<file path="config.mk">
export PLATFORM = ihp-sg13g2
export DESIGN_NAME = rr_sched8
export DESIGN_NICKNAME = d
export VERILOG_FILES = /design/src/rtl/rr_sched_pkg.sv /design/src/rtl/mux81.sv /design/src/rtl/rr_pick8.sv /design/src/rtl/rr_sched8.sv
export SDC_FILE = /design/constraint.sdc
export NUM_CORES = 1
export LEC_CHECK = 0
export BUFFER_PORTS_ARGS = -buffer_cell sg13g2_buf_2
export CAP_MARGIN = 20
export CORE_AREA = 25 25 127 105
export CTS_CLUSTER_SIZE = 5
export DETAILED_ROUTE_END_ITERATION = 8
export DIE_AREA = 0 0 152 130
export GPL_TIMING_DRIVEN = 1
export PLACE_DENSITY = 0.76
export SLEW_MARGIN = 20
export SYNTH_ARGS = -nofsm -noshare
export SYNTH_HDL_FRONTEND = slang
export SYNTH_SLANG_ARGS = --single-unit
</file>
<file path="constraint.sdc">
create_clock -name clk -period 3.7 [get_ports clk]
set_input_delay 0.185 -clock clk [delete_from_list [all_inputs] [get_ports clk]]
set_output_delay 0.185 -clock clk [all_outputs]
set_load 0.03 [all_outputs]
</file>
<file path="src/rtl/rr_sched_pkg.sv">
// Shared constants and state type for the eight-way round-robin scheduler.
// Latency: n/a (declarations only).
// Backpressure: n/a.
package rr_sched_pkg;

  localparam int N_REQ = 8;
  localparam int SEL_W = 3;

  typedef enum logic {
    IDLE = 1'b0,
    BUSY = 1'b1
  } state_e;

endpackage : rr_sched_pkg

</file>
<file path="src/rtl/mux81.sv">
// Generic 8:1 single-bit multiplexer used as the scheduler data path.
// Latency: combinational.
// Backpressure: none; pure select.
// Ports: d_i[7:0] data inputs, sel_i[2:0] select, y_o selected bit.
module mux81 (
  input  logic [7:0] d_i,
  input  logic [2:0] sel_i,
  output logic       y_o
);

  assign y_o = d_i[sel_i];

endmodule : mux81

</file>
<file path="src/rtl/rr_pick8.sv">
// Rotate-priority picker: first set bit of req_i scanning ptr_i, ptr_i+1, ... mod 8.
// Latency: combinational.
// Backpressure: none; pure function of its inputs.
// Ports: req_i[7:0] requests, ptr_i[2:0] scan start, found_o any request, idx_o winner index.
module rr_pick8
  import rr_sched_pkg::*;
(
  input  logic [N_REQ-1:0] req_i,
  input  logic [SEL_W-1:0] ptr_i,
  output logic             found_o,
  output logic [SEL_W-1:0] idx_o
);

  logic [SEL_W-1:0] cand;

  // Walk the offsets from farthest to nearest so the nearest hit to ptr_i
  // is the last assignment and therefore wins.
  always_comb begin
    idx_o = '0;
    cand  = '0;
    for (int k = N_REQ - 1; k >= 0; k--) begin
      cand = ptr_i + SEL_W'(k);
      if (req_i[cand]) begin
        idx_o = cand;
      end
    end
  end

  assign found_o = |req_i;

endmodule : rr_pick8

</file>
<file path="src/rtl/rr_sched8.sv">
// Round-robin scheduler sharing one serial bit between eight requesters, bounded bursts.
// Latency: grant registers one edge after req seen in IDLE; one IDLE bubble after every grant.
// Backpressure: out_ready low holds the grant and beat count indefinitely; a req drop releases.
// Ports: clk, rst (sync, active-high); req[7:0], d[7:0] from sources; gnt[7:0] one-hot,
//        sel[2:0] mux select; y = d[sel]; out_valid/out_ready handshake to the sink.
module rr_sched8
  import rr_sched_pkg::*;
#(
  parameter int BURST = 4
) (
  input  logic             clk,
  input  logic             rst,
  input  logic [N_REQ-1:0] req,
  input  logic [N_REQ-1:0] d,
  output logic [N_REQ-1:0] gnt,
  output logic [SEL_W-1:0] sel,
  output logic             y,
  output logic             out_valid,
  input  logic             out_ready
);

  localparam int                CNT_W    = $clog2(BURST + 1);
  localparam logic [CNT_W-1:0]  CNT_LAST = CNT_W'(BURST - 1);

  state_e           state_q, state_d;
  logic [SEL_W-1:0] ptr_q, ptr_d;
  logic [SEL_W-1:0] sel_q, sel_d;
  logic [N_REQ-1:0] gnt_q, gnt_d;
  logic [CNT_W-1:0] cnt_q, cnt_d;

  logic             pick_found;
  logic [SEL_W-1:0] pick_idx;
  logic             beat;

  rr_pick8 u_pick (
    .req_i   (req),
    .ptr_i   (ptr_q),
    .found_o (pick_found),
    .idx_o   (pick_idx)
  );

  mux81 u_mux (
    .d_i   (d),
    .sel_i (sel_q),
    .y_o   (y)
  );

  // State register
  always_ff @(posedge clk) begin
    if (rst) begin
      state_q <= IDLE;
      ptr_q   <= '0;
      sel_q   <= '0;
      gnt_q   <= '0;
      cnt_q   <= '0;
    end else begin
      state_q <= state_d;
      ptr_q   <= ptr_d;
      sel_q   <= sel_d;
      gnt_q   <= gnt_d;
      cnt_q   <= cnt_d;
    end
  end

  // Next-state logic
  always_comb begin
    state_d = state_q;
    ptr_d   = ptr_q;
    sel_d   = sel_q;
    gnt_d   = gnt_q;
    cnt_d   = cnt_q;
    unique case (state_q)
      IDLE: begin
        if (pick_found) begin
          state_d         = BUSY;
          sel_d           = pick_idx;
          gnt_d           = '0;
          gnt_d[pick_idx] = 1'b1;
          cnt_d           = '0;
        end
      end
      BUSY: begin
        // Release on a dropped request or on the last beat of the burst.
        // sel is left as-is so y keeps tracking the last granted source.
        if (!req[sel_q] || (beat && cnt_q == CNT_LAST)) begin
          state_d = IDLE;
          gnt_d   = '0;
          cnt_d   = '0;
          ptr_d   = sel_q + SEL_W'(1);
        end else if (beat) begin
          cnt_d = cnt_q + CNT_W'(1);
        end
      end
      default: begin
        state_d = IDLE;
      end
    endcase
  end

  // Output logic
  always_comb begin
    out_valid = (state_q == BUSY) && req[sel_q];
    beat      = out_valid && out_ready;
  end

  assign gnt = gnt_q;
  assign sel = sel_q;

endmodule : rr_sched8

</file>
* Word level (Yosys, flattened, before mapping) *
Cells that the tools add are included.

cells by class
  multiplexer cells = 40
  eq/ne operators = 4
  add/sub/neg operators = 9
  bitwise logic cells = 1
  $lt $le $gt $ge = 11
  reduce and logical (&&, ||, !) cells = 11

operators by type and width
  kind                 count
  $lt 3x4->1 const B   10
  $mux 3               11
  $bmux 1 s3           10
  $mux 8               2
  $pmux 8 s2           1
  $mux 1               13
  $add 3x3->3 const B  4
  $add 3x1->3 const B  3
  $reduce_and 2->1     4
  $reduce_or 8->1      1
  $add 3x2->3 const B  2
  $pmux 3 s2           1
  $logic_and 1x1->1    4
  $demux 1 s3          1
  $eq 3x2->1 const B   1
  $ge 3x1->1 const B   1
  $ne 3x1->1 const B   1
  $ne 2x1->1 const B   1
  $ne 2x2->1 const B   1
  $pmux 1 s2           1
  $logic_not 1->1      1
  $logic_or 1x1->1     1
  $not 1->1            1

word-level totals
  register bits = 18
  input port bits = 19
  output and inout port bits = 13

* Depth between registers and ports, before layout *
Gate-level depths: netlist (run 1).

  depth after elaboration = 17
  mapped depth = 10

* Modules after synthesis *
From an unflattened synthesis (run 1), not the netlist that was laid out.

unflattened totals
  cells, all modules = 219
  area total of the unflattened synthesis = 3271.3 um^2

by module, submodules not included
  module     times used  sequential area each (um^2)  cells each  area an instance (um^2)
  rr_sched8  1           881.8                        124         1948.6
  rr_pick8   1           0.0                          92          1228.3
  mux81      1           0.0                          3           94.3

* Worst setup path after synthesis (run 1) *
No wires, ideal clock.

  path type = reg-to-reg
  start = register sel_q[0] (netlist: sel[0])
  end = register gnt_q[2] (netlist: gnt[2])
  library setup time = 0.129 ns
  path buffers = 2
  path slack = 2.183 ns
  data arrival time = 1.388 ns
  cell stages (with the launch flop) = 10
  path through = dfrbpq_1 -> buf_2 -> mux4_1 -> mux2_1 -> and2_1 -> buf_1 -> o21ai_1 -> a21oi_1 -> nand2_1 -> o21ai_1

between the ends
  word-level cells in the longest chain between the ends = 8
  elaborated cells between the ends (all ways) = 9
  those cells by class = eq/ne (1); mux (2); reduce/logical (6)

ends and longest elaborated chain
  item                               RTL line          source
  start: declaration                 rr_sched8.sv:27   logic [SEL_W-1:0] sel_q, sel_d;
  start signal: assignment           rr_sched8.sv:59   sel_q <= sel_d;
  $bmux 1 s3                         rr_sched8.sv:102  out_valid = (state_q == BUSY) && req[sel_q];
  $mux 1 (not written as such)       rr_sched8.sv:102
  $logic_and 1x1->1                  rr_sched8.sv:102
  net out_valid                      rr_sched8.sv:18   output logic out_valid,
  $logic_and 1x1->1                  rr_sched8.sv:103  beat = out_valid && out_ready;
  $logic_and 1x1->1                  rr_sched8.sv:85   if (!req[sel_q] || (beat && cnt_q == CNT_LAST)) begin
  $logic_or 1x1->1                   rr_sched8.sv:85
  $ne 2x1->1 (no source line)        -
  $reduce_and 2->1 (no source line)  -
  end signal: assignment             rr_sched8.sv:60   gnt_q <= gnt_d;
  end: declaration                   rr_sched8.sv:28   logic [N_REQ-1:0] gnt_q, gnt_d;

The timed path passes the listed nets, and every way through them passes these cells. The select of a mux whose other input is x is not followed.
A chain may end at the register's enable or synchronous reset.

* Worst setup path after layout (run 1) *
  start = register ptr_q[1]
  end = register gnt_q[6] (netlist: gnt[6])

between the ends
  word-level cells in the longest chain between the ends = 17
  elaborated cells between the ends (all ways) = 38
  those cells by class = add/sub (7); order compare (2); mux (28); reduce/logical (1)

ends and longest elaborated chain
  item                                                            RTL line         source
  start: declaration                                              rr_sched8.sv:26  logic [SEL_W-1:0] ptr_q, ptr_d;
  start signal: assignment                                        rr_sched8.sv:58  ptr_q <= ptr_d;
  $add 3x3->3                                                     rr_pick8.sv:22   cand = ptr_i + SEL_W'(k);
  $bmux 1 s3                                                      rr_pick8.sv:23   if (req_i[cand]) begin
  $mux 1 (not written as such)                                    rr_pick8.sv:23
  $mux 3 (7 in series)                                            rr_pick8.sv:23
  $mux 3 (*)                                                      rr_pick8.sv:23
  $lt 3x4->1 (not written as such) or $ge 3x1->1 (tied branches)  rr_sched8.sv:78  gnt_d[pick_idx] = 1'b1;
  $logic_and 1x1->1 (not written as such)                         rr_sched8.sv:78
  $mux 1 (not written as such)                                    rr_sched8.sv:78
  $demux 1 s3 (*)                                                 rr_sched8.sv:78
  $mux 8 (*)                                                      rr_sched8.sv:74  if (pick_found) begin
  $pmux 8 s2 (*)                                                  rr_sched8.sv:72  unique case (state_q)

Mark *: on every way between the ends. The rest lies on a longest branch, timed or not. The select of a mux whose other input is x is not followed.

==> results of run 1 <==
routing by layer:
layer   global-route usage  routed length, um  vias up
Metal3              0.0938               3820       34
Metal1                   -                  -     1033
Metal2               0.119               3780      863
Metal4                   0                107        0
Metal5                   0                  0        -
layout make-up:
| class | count | area, um^2 |
|---|---|---|
| Clock inverter | 2 | 10.9 |
| Sequential cell | 18 | 882 |
| Fill cell | 472 | 3610 |
| Clock buffer | 5 | 72.6 |
| Multi-Input combinational cell | 195 | 2430 |
| Inverter | 14 | 78.0 |
| Tie cell | 18 | 131 |
| Timing Repair Buffer | 54 | 448 |
report_power, final:
part | total (mW) | internal, mW | switching (mW)
logic | 0.669 | 0.312 | 0.357
clock network | 0.0969 | 0.0512 | 0.0454
registers | 0.361 | 0.324 | 0.0367
cells by family after synthesis:
logic type,Yosys count,synth area share
and+or+nand+nor,91,0.216
AOI/OAI and AO/OA,67,0.183
xor gates and xnor gates,6,0.0232
DFF,18,0.235
buffers and inverters,37,0.116
other,1,0.00194
muxes,31,0.225
path summary, 6_finish.rpt:
kind,startpoint,endpoint,cells after the start
setup / recovery,ptr_q[1],gnt[6],10
hold reg to reg,gnt[1],gnt[1],2
hold / removal,rst,cnt_q[0],2
setup reg to reg,ptr_q[1],gnt[6],10
state kept, by name, indices dropped and copies added, names as in the netlist:
register  cells
cnt_q         3
gnt           8
ptr_q         3
sel           3
state_q       1
cells in the mapped netlist (5+ instances only):
cell type	number	share of area
a21oi_1	19	0.046
a221oi_1	10	0.039
and2_1	13	0.031
buf_1	7	0.014
buf_2	7	0.017
dfrbpq_1	18	0.24
inv_1	13	0.019
mux2_1	16	0.077
mux4_1	14	0.14
nand2_1	17	0.033
nand2b_1	5	0.012
nand3_1	6	0.015
nor2_1	15	0.029
nor3_1	13	0.031
nor4_1	5	0.015
o21ai_1	30	0.073
critical path: stages, from the launching register on:
cell	delay, ns
dfrbpq_1	0.24
buf_1	0.17
buf_1	0.25
mux4_1	0.32
nand2b_1	0.10
mux2_1	0.16
nor3_2	0.10
a221oi_1	0.11
o21ai_1	0.20
nand3_1	0.17
o21ai_1	0.12
through the flow:
| step | setup slack, ns | total power [mW] | utilization | instance area [um^2] |
|---|---|---|---|---|
| 3_5_place_dp | 1.69 | 1.03 | 0.518 | 3970 |
| 6_report | 1.65 | 1.13 | 0.529 | 4050 |
| 5_1_grt | 1.47 | 1.21 | 0.529 | 4050 |
| 2_1_floorplan | 2.18 | 0.936 | - | 3870 |
| 4_1_cts | 1.68 | 1.12 | 0.529 | 4050 |
| 3_3_place_gp | 1.73 | 1.01 | 0.518 | 3970 |
==> results_dict.tcl, run 1 <==
set metrics [dict create \
    final_cell_mix "buf_2 (31), o21ai_1 (30), buf_1 (23)" \
    ioPinCount 32 \
    clock_skew_ns 0.00196 \
    postCtsSetupRepairBufs 0 \
    drcViolationCount 0 \
    drt_first_pass_iters 4 \
    p_leak_nw 239 \
    synth.distinct_cells 37 \
    clk_path_buf_depth 2 \
    root_buffer "buf_4" \
    min_period_ns 2.05 \
    grt_pass1_wl_um 12400 \
    crit_arrival_ns 2.10 \
    cts.clk_slew.worst_paths_ns 0.04 \
    fin_tns_setup_ns 0 \
    rsz0062_at_grt "no" \
    initial_core_util 0.490 \
    dpl.hpwl_um 6310 \
    cts_max_level 2 \
    start_kind "flip-flop" \
    clock-sinks 18 \
    ys_seq_area_frac 0.235 \
    synthCells 251 \
    globalRouteOverflowTotal 0 \
    hold_viol 0 \
    cts_resized 0 \
    gp_congestion 0.523 \
    die_w_um 152 \
    r2r_slack_ns 1.65 \
    die-area_mm2 0.0198 \
    nWellTaps 0 \
    cts_tree "built" \
    powerDensity_mw_per_mm2 278 \
    crit_path_end_kind "flip-flop" \
    grt_usage 0.0525 \
    areaGrowthSynthToFinish_pct 7.98 \
    drtIter0Drc 106 \
    status "finished clean" \
    clock_latency_ns 0.18 \
    critPathKind "flip-flop to flip-flop" \
    ir_drop_v 0.00269 \
    slew_headroom 0.869 \
    wirelength_um 7710 \
    viasPerCell 6.31 \
    vias 1930 \
    diodes 0 \
    fin_cells 306 \
    std_cell_rows 20 \
    ys_ff_latch 18 \
    crit_path_max_fanout 7 \
    cts_inserted_buffers 5 \
    yosysWarnings 1 \
    ys.flop_type "dfrbpq_1" \
    coreArea_mm2 0.00766 \
    wl_per_cell_um 25.2 \
    antenna_found_initial 0 \
    maxCapViolations 0 \
    first_global_vias 2035 \
    fmax_ghz 0.488 \
    syn_area_per_cell_um2 14.9 \
    finalCritPeriodShare 0.554 \
    layout.nets 325 \
    setup-violations-final 0 \
    layout_commonest_cell "buf_2" \
    required_ns 3.75 \
    tightest_slew_ns 0.328 \
    ant_nets 0 \
    die_h_um 130 \
    portBuffers 31 \
    drv_fanout 0 \
    final_max_slew_viol_count 0 \
    drive_gt1_frac 0.137 \
    min_path_type "primary input to flip-flop" \
    grt_max_degree 9 \
    synth_area_mm2 0.00375 \
    hold_buffers 0 \
    placedCellCount 299 \
    whs_ns 0.145 \
]
No activity file was read; power rests on OpenSTA's default activity.
==> run 2: changes to the inputs <==
--- a/config.mk
+++ b/config.mk
@@ -5,14 +5,15 @@
 export SDC_FILE = /design/constraint.sdc
 export NUM_CORES = 1
 export LEC_CHECK = 0
+export ABC_AREA = 1
 export BUFFER_PORTS_ARGS = -buffer_cell sg13g2_buf_2
 export CAP_MARGIN = 20
-export CORE_AREA = 25 25 127 105
+export CORE_AREA = 25 25 119 99
 export CTS_CLUSTER_SIZE = 5
 export DETAILED_ROUTE_END_ITERATION = 8
-export DIE_AREA = 0 0 152 130
+export DIE_AREA = 0 0 144 124
 export GPL_TIMING_DRIVEN = 1
-export PLACE_DENSITY = 0.76
+export PLACE_DENSITY = 0.78
 export SLEW_MARGIN = 20
 export SYNTH_ARGS = -nofsm -noshare
 export SYNTH_HDL_FRONTEND = slang
==> constraint.sdc (replaced) <==
create_clock -name clk -period 1.9 [get_ports clk]
set_input_delay 0.095 -clock clk [delete_from_list [all_inputs] [get_ports clk]]
set_output_delay 0.095 -clock clk [all_outputs]
set_load 0.03 [all_outputs]
==> results_dict.tcl, run 2 <==
set metrics [dict create \
    layout_setup_ws_ns 0.162 \
    crit_arrival_ns 1.80 \
    hold_viol 0 \
    tightest_slew_ns 0.334 \
    cts_inserted_buffers 5 \
    clock_latency_ns 0.18 \
    synthCells 300 \
    synth.top_cell.area_share 0.276 \
    cts.clk_slew.worst_paths_ns 0.04 \
    ys_seq_area_frac 0.276 \
    ioPinCount 32 \
    synth.distinct_cells 25 \
    setup-violations-final 0 \
    die_w_um 144 \
    finalCritPeriodShare 0.915 \
    portBuffers 31 \
    preCtsSetupSlack_ns 0.0314 \
    utilization 0.565 \
    ys_ff_latch 18 \
    drcViolationCount 0 \
    wl_per_cell_um 18.9 \
    synth_common_cells "nand2_1 (100), nor2_1 (35), inv_1 (29)" \
    start_kind "flip-flop" \
    viasPerCell 5.40 \
    drv_fanout 0 \
    largest_reg_flops 8 \
    required_ns 1.96 \
    routed-wl-metal3_um 3080 \
    total_power_mw 2.46 \
    yosysTopAreaCell "dfrbpq_1" \
    clock-sinks 18 \
    ir_drop_v 0.00737 \
    wirelength_um 6950 \
    yosysWarnings 1 \
    postPlaceCellArea_mm2 0.00361 \
    slew_headroom 0.867 \
    clock_skew_ns 0.00379 \
    die-area_mm2 0.0179 \
    r2r_slack_ns 0.16 \
    initial_core_util 0.479 \
    ant_nets 0 \
    min_period_ns 1.74 \
    synth_area_leaders "dfrbpq_1 (28%), nand2_1 (23%), nor2_1 (7.9%), a21oi_1 (7.9%), nand3_1 (7.4%)" \
    grt_usage 0.0525 \
    wl_metal2_um 3620 \
    final_area_mm2 0.00378 \
    die_h_um 124 \
    coreArea_mm2 0.00669 \
    crit_path_end_kind "flip-flop" \
    synth_most_common_cell "nand2_1" \
    wl_metal4_um 244 \
    syn_area_per_cell_um2 10.7 \
    crit_path_max_fanout 7 \
    final_max_slew_viol_count 0 \
    nWellTaps 0 \
    grt_pass1_wl_um 11300 \
    first_global_vias 2037 \
    fmax_ghz 0.575 \
    cts_tree "built" \
    maxCapViolations 0 \
    p_leak_nw 192 \
    gp_congestion 0.500 \
    layout.nets 386 \
    status "finished clean" \
    final_cell_mix "nand2_1 (96), nor2_1 (35), buf_2 (34)" \
    ys.flop_type "dfrbpq_1" \
    vias 1982 \
    drt_first_pass_iters 4 \
    antenna_found_initial 0 \
    clk_path_buf_depth 2 \
    grt_max_degree 9 \
    drive_gt1_frac 0.183 \
    drtIter0Drc 152 \
    areaGrowthSynthToFinish_pct 18.0 \
    std_cell_rows 19 \
    dr.max_layer_used "Metal4" \
    dpl.hpwl_um 5750 \
    root_buffer "buf_4" \
    min_path_type "primary input to flip-flop" \
    powerDensity_mw_per_mm2 651 \
    diodes 0 \
    layout_commonest_cell "nand2_1" \
    critPathKind "flip-flop to flip-flop" \
    globalRouteOverflowTotal 0 \
    synth_area_mm2 0.00320 \
    cts_max_level 2 \
]
[run 2: changes by cell type in the layout (fill, tap and decap cells not counted), moves of 14 or more]
cell / delta
mux2_1: -16
nor2_1: +20
o21ai_1: -14
nand2_1: +79
nand3_1: +20
mux4_1: -14
inv_1: +16
nand2_2: +17
[run 2: path summary, 6_finish.rpt]
path,from,to,cells after the start
setup reg to reg,ptr_q[1],gnt[4],17
hold / removal,rst,state_q,2
setup / recovery,ptr_q[1],gnt[4],17
hold reg to reg,gnt[7],gnt[7],2
[run 2: critical path, stage by stage (launching register included)]
cell and delay [ns]:
dfrbpq_1 0.27, xor2_1 0.23, buf_1 0.14, nand2_1 0.06
nand2_1 0.08, nand2_1 0.06, nand2_1 0.06, inv_2 0.04
nand2_1 0.04, nand2_1 0.05, nand2_1 0.05, nand2_1 0.07
nand2_2 0.06, nand2_2 0.05, nor2_2 0.12, nor2b_2 0.13
nor2b_1 0.04, nor2_1 0.07
[run 2: timing repair]
action,in CTS,in global routing
hold buffers,0,0
endpoints found under the setup margin,0,9
resized for setup,0,10
setup buffers,0,6
[run 2: cell type report]
type,instances,area [um^2]
clock buffer,5,72.6
clock inverter,2,10.9
fill,421,2910
inverter,31,172
multi-input combinational,244,2080
sequential,18,884
tie,18,131
timing repair buffer,49,432
[run 2: stage by stage]
step | hold WS [ns] | instances | setup TNS, ns
6_report | 0.0541 | 367 | 0
3_5_place_dp | 0.249 | 354 | 0
4_1_cts | 0.0519 | 361 | 0
3_3_place_gp | 0.244 | 354 | 0
2_1_floorplan | 0.276 | 317 | 0
5_1_grt | 0.0512 | 367 | -0.00743
[run 2: kinds of logic after synthesis]
logic type	Yosys count	synth area share
buf+inv	37	0.0805
simple gates	190	0.472
flops	18	0.276
xor+xnor	7	0.0317
compound gates	47	0.138
other cells	1	0.00227
[run 2: layer usage]
metal | vias up | track usage
Metal5 | - | 0
Metal3 | 61 | 0.0849
Metal4 | 0 | 0
Metal1 | 1079 | -
Metal2 | 842 | 0.131
[run 2: where the power goes]
part | internal [mW] | total, mW | switching, mW
Combinational | 0.550 | 1.55 | 1.00
Clock | 0.0998 | 0.188 | 0.0882
Sequential | 0.655 | 0.720 | 0.0649
==> run 3: changes to the inputs <==
--- a/config.mk
+++ b/config.mk
@@ -8,12 +8,12 @@
 export ABC_AREA = 1
 export BUFFER_PORTS_ARGS = -buffer_cell sg13g2_buf_2
 export CAP_MARGIN = 20
-export CORE_AREA = 25 25 119 99
+export CORE_AREA = 25 25 115 96
 export CTS_CLUSTER_SIZE = 5
 export DETAILED_ROUTE_END_ITERATION = 8
-export DIE_AREA = 0 0 144 124
+export DIE_AREA = 0 0 140 121
 export GPL_TIMING_DRIVEN = 1
-export PLACE_DENSITY = 0.78
+export PLACE_DENSITY = 0.75
 export SLEW_MARGIN = 20
 export SYNTH_ARGS = -nofsm -noshare
 export SYNTH_HDL_FRONTEND = slang
==> results_dict.tcl, run 3 (same netlist as run 2, synthesis figures left out) <==
set metrics [dict create \
    std_cell_rows 18 \
    setup-violations-final 0 \
    vias 1916 \
    start_kind "flip-flop" \
    final_cell_mix "nand2_1 (100), nor2_1 (35), buf_2 (35)" \
    comb_power_share 0.617 \
    utilization 0.613 \
    grt_max_degree 9 \
    drive_gt1_frac 0.169 \
    crit_slowest_cell "dfrbpq_2" \
    finalCritPeriodShare 0.897 \
    final_max_slew_viol_count 0 \
    drcViolationCount 0 \
    preCtsSetupSlack_ns 0.121 \
    timing.rr.end "gnt[0]" \
    total_power_mw 2.40 \
    p_switching_mw 1.11 \
    crit_path_max_fanout 7 \
    coreArea_mm2 0.00607 \
    min_path_type "primary input to flip-flop" \
    r2r_slack_ns 0.20 \
    drv_fanout 0 \
    crit_arrival_ns 1.77 \
    ir_drop_v 0.00784 \
    fin_tns_setup_ns 0 \
    min_period_ns 1.70 \
    slew_headroom 0.865 \
    clk_path_buf_depth 2 \
    cts_tree "built" \
    status "finished clean" \
    hold_viol 0 \
    antenna_found_initial 0 \
    first_global_vias 1919 \
    hold_depth 2 \
    die_h_um 121 \
    grt_usage 0.0553 \
    nWellTaps 0 \
    switching_share 0.463 \
    critPathKind "flip-flop to flip-flop" \
    min_to "state_q" \
    viasPerCell 5.29 \
    cts_inserted_buffers 5 \
    power.clock.fraction 0.079 \
    root_buffer "buf_4" \
    fillers 379 \
    tightest_slew_ns 0.339 \
    worstHoldStart "rst" \
    initial_core_util 0.527 \
    powerDensity_mw_per_mm2 644 \
    globalRouteOverflowTotal 0 \
    drtIter0Drc 92 \
    layout_commonest_cell "nand2_1" \
    dpl.hpwl_um 5560 \
    p_leak_nw 156 \
    worstReg2RegStart "ptr_q[0]" \
    p_seq_frac 0.304 \
    clock_latency_ns 0.19 \
    die_w_um 140 \
    path_cells "buf_2 > buf_2 > nand2_1 > nand2_1 > inv_1 > nand2_1 > nand2_2 > nor2_1 > nor2_2 > nand2_1 > nand2_1 > nand2_1 > nand2_1 > nand2_1 > nand2_1 > nand2_2 > nand2_2 > nor2_2 > nor2b_1 > nor2b_1 > nor2_1" \
    rsz0062_at_grt "no" \
    maxCapViolations 0 \
    die-area_mm2 0.0169 \
    fmax_ghz 0.587 \
    cts.clk_slew.worst_paths_ns 0.04 \
    areaGrowthSynthToFinish_pct 16.3 \
    wirelength_um 6630 \
    portBuffers 31 \
    diodes 0 \
    gp_congestion 0.500 \
    clock-sinks 18 \
    internal_power_mw 1.29 \
    cp_common_cell "nand2_1" \
    crit_path_end_kind "flip-flop" \
    whs_ns 0.0345 \
    r2r_cells 21 \
    largest_reg_flops 8 \
    critPathTopFamily "simple AND/OR/NAND/NOR gates" \
    cts_max_level 2 \
    layout_setup_ws_ns 0.195 \
    clock_skew_ns 0.00399 \
    required_ns 1.97 \
    ioPinCount 32 \
    grt_pass1_wl_um 10800 \
    critPathBufInv 3 \
    wl_per_cell_um 18.3 \
    cp_slowest_stage_delay_ns 0.24 \
    ant_nets 0 \
    drt_first_pass_iters 5 \
    layout.nets 381 \
]
## run 3: changes by cell type in the layout (fill, tap and decap cells not counted)
cell / before / now
buf_4: 7 / 5
nor2b_1: 6 / 8
nand2_1: 96 / 100
buf_1: 13 / 8
nand2_2: 17 / 13
nor2b_2: 2 / 0
buf_8: 0 / 1
buf_2: 34 / 35
## run 3: final cells by class
class                      count  area (um^2)  share of cell area
timing repair buffer          44          399               0.107
inverter                      31          172              0.0463
clock inverter                 2         10.9             0.00292
sequential                    18          884               0.237
multi-input combinational    244         2050               0.552
tie                           18          131              0.0351
clock buffer                   5         72.6              0.0195
## run 3: worst register-to-register path: stages (launching register included)
cell	delay, ns
dfrbpq_2	0.24
buf_2	0.14
buf_2	0.12
nand2_1	0.06
nand2_1	0.06
inv_1	0.04
nand2_1	0.05
nand2_2	0.05
nor2_1	0.07
nor2_2	0.05
nand2_1	0.04
nand2_1	0.05
nand2_1	0.04
nand2_1	0.04
nand2_1	0.05
nand2_1	0.07
nand2_2	0.05
nand2_2	0.05
nor2_2	0.10
nor2b_1	0.13
nor2b_1	0.04
nor2_1	0.05
## run 3: layer usage
| layer | global-route usage | routed length, um | vias up |
|---|---|---|---|
| Metal5 | 0 | 0 | - |
| Metal4 | 0 | 85 | 0 |
| Metal3 | 0.0939 | 3170 | 28 |
| Metal2 | 0.132 | 3380 | 819 |
| Metal1 | - | - | 1069 |
## run 3: metrics by stage
| step | std cells | area, um^2 |
|---|---|---|
| floorplan | 317 | 3320 |
| global placement | 352 | 3600 |
| detailed placement | 352 | 3600 |
| CTS | 359 | 3680 |
| global route | 362 | 3720 |
| finish | 362 | 3720 |
## run 3: worst max-delay path by stage
stage,from,end,slack (ns),cells past startpoint
after global placement,ptr_q[0],gnt[5],0.18,18
final,ptr_q[0],gnt[0],0.20,21
after CTS,ptr_q[0],gnt[4],0.11,21
after detailed placement,ptr_q[0],gnt[4],0.12,21
after global routing,ptr_q[0],gnt[4],0.003,21
after floorplan,sel[1],cnt_q[1],0.44,10
## run 3: power by group through the flow
| stage | registers (mW) | logic, mW | clock network, mW |
|---|---|---|---|
| after floorplan | 0.765 | 1.09 | 0 |
| after global placement | 0.735 | 1.42 | 0 |
| after detailed placement | 0.734 | 1.44 | 0 |
| after CTS | 0.729 | 1.44 | 0.192 |
| after global routing | 0.742 | 1.69 | 0.207 |
| final | 0.730 | 1.48 | 0.189 |
## run 3: what timing repair did
| item | CTS | global route |
|---|---|---|
| setup buffers | 0 | 3 |
| resized for setup | 0 | 2 |
| hold buffers | 0 | 0 |
| setup endpoints to repair | 0 | 9 |
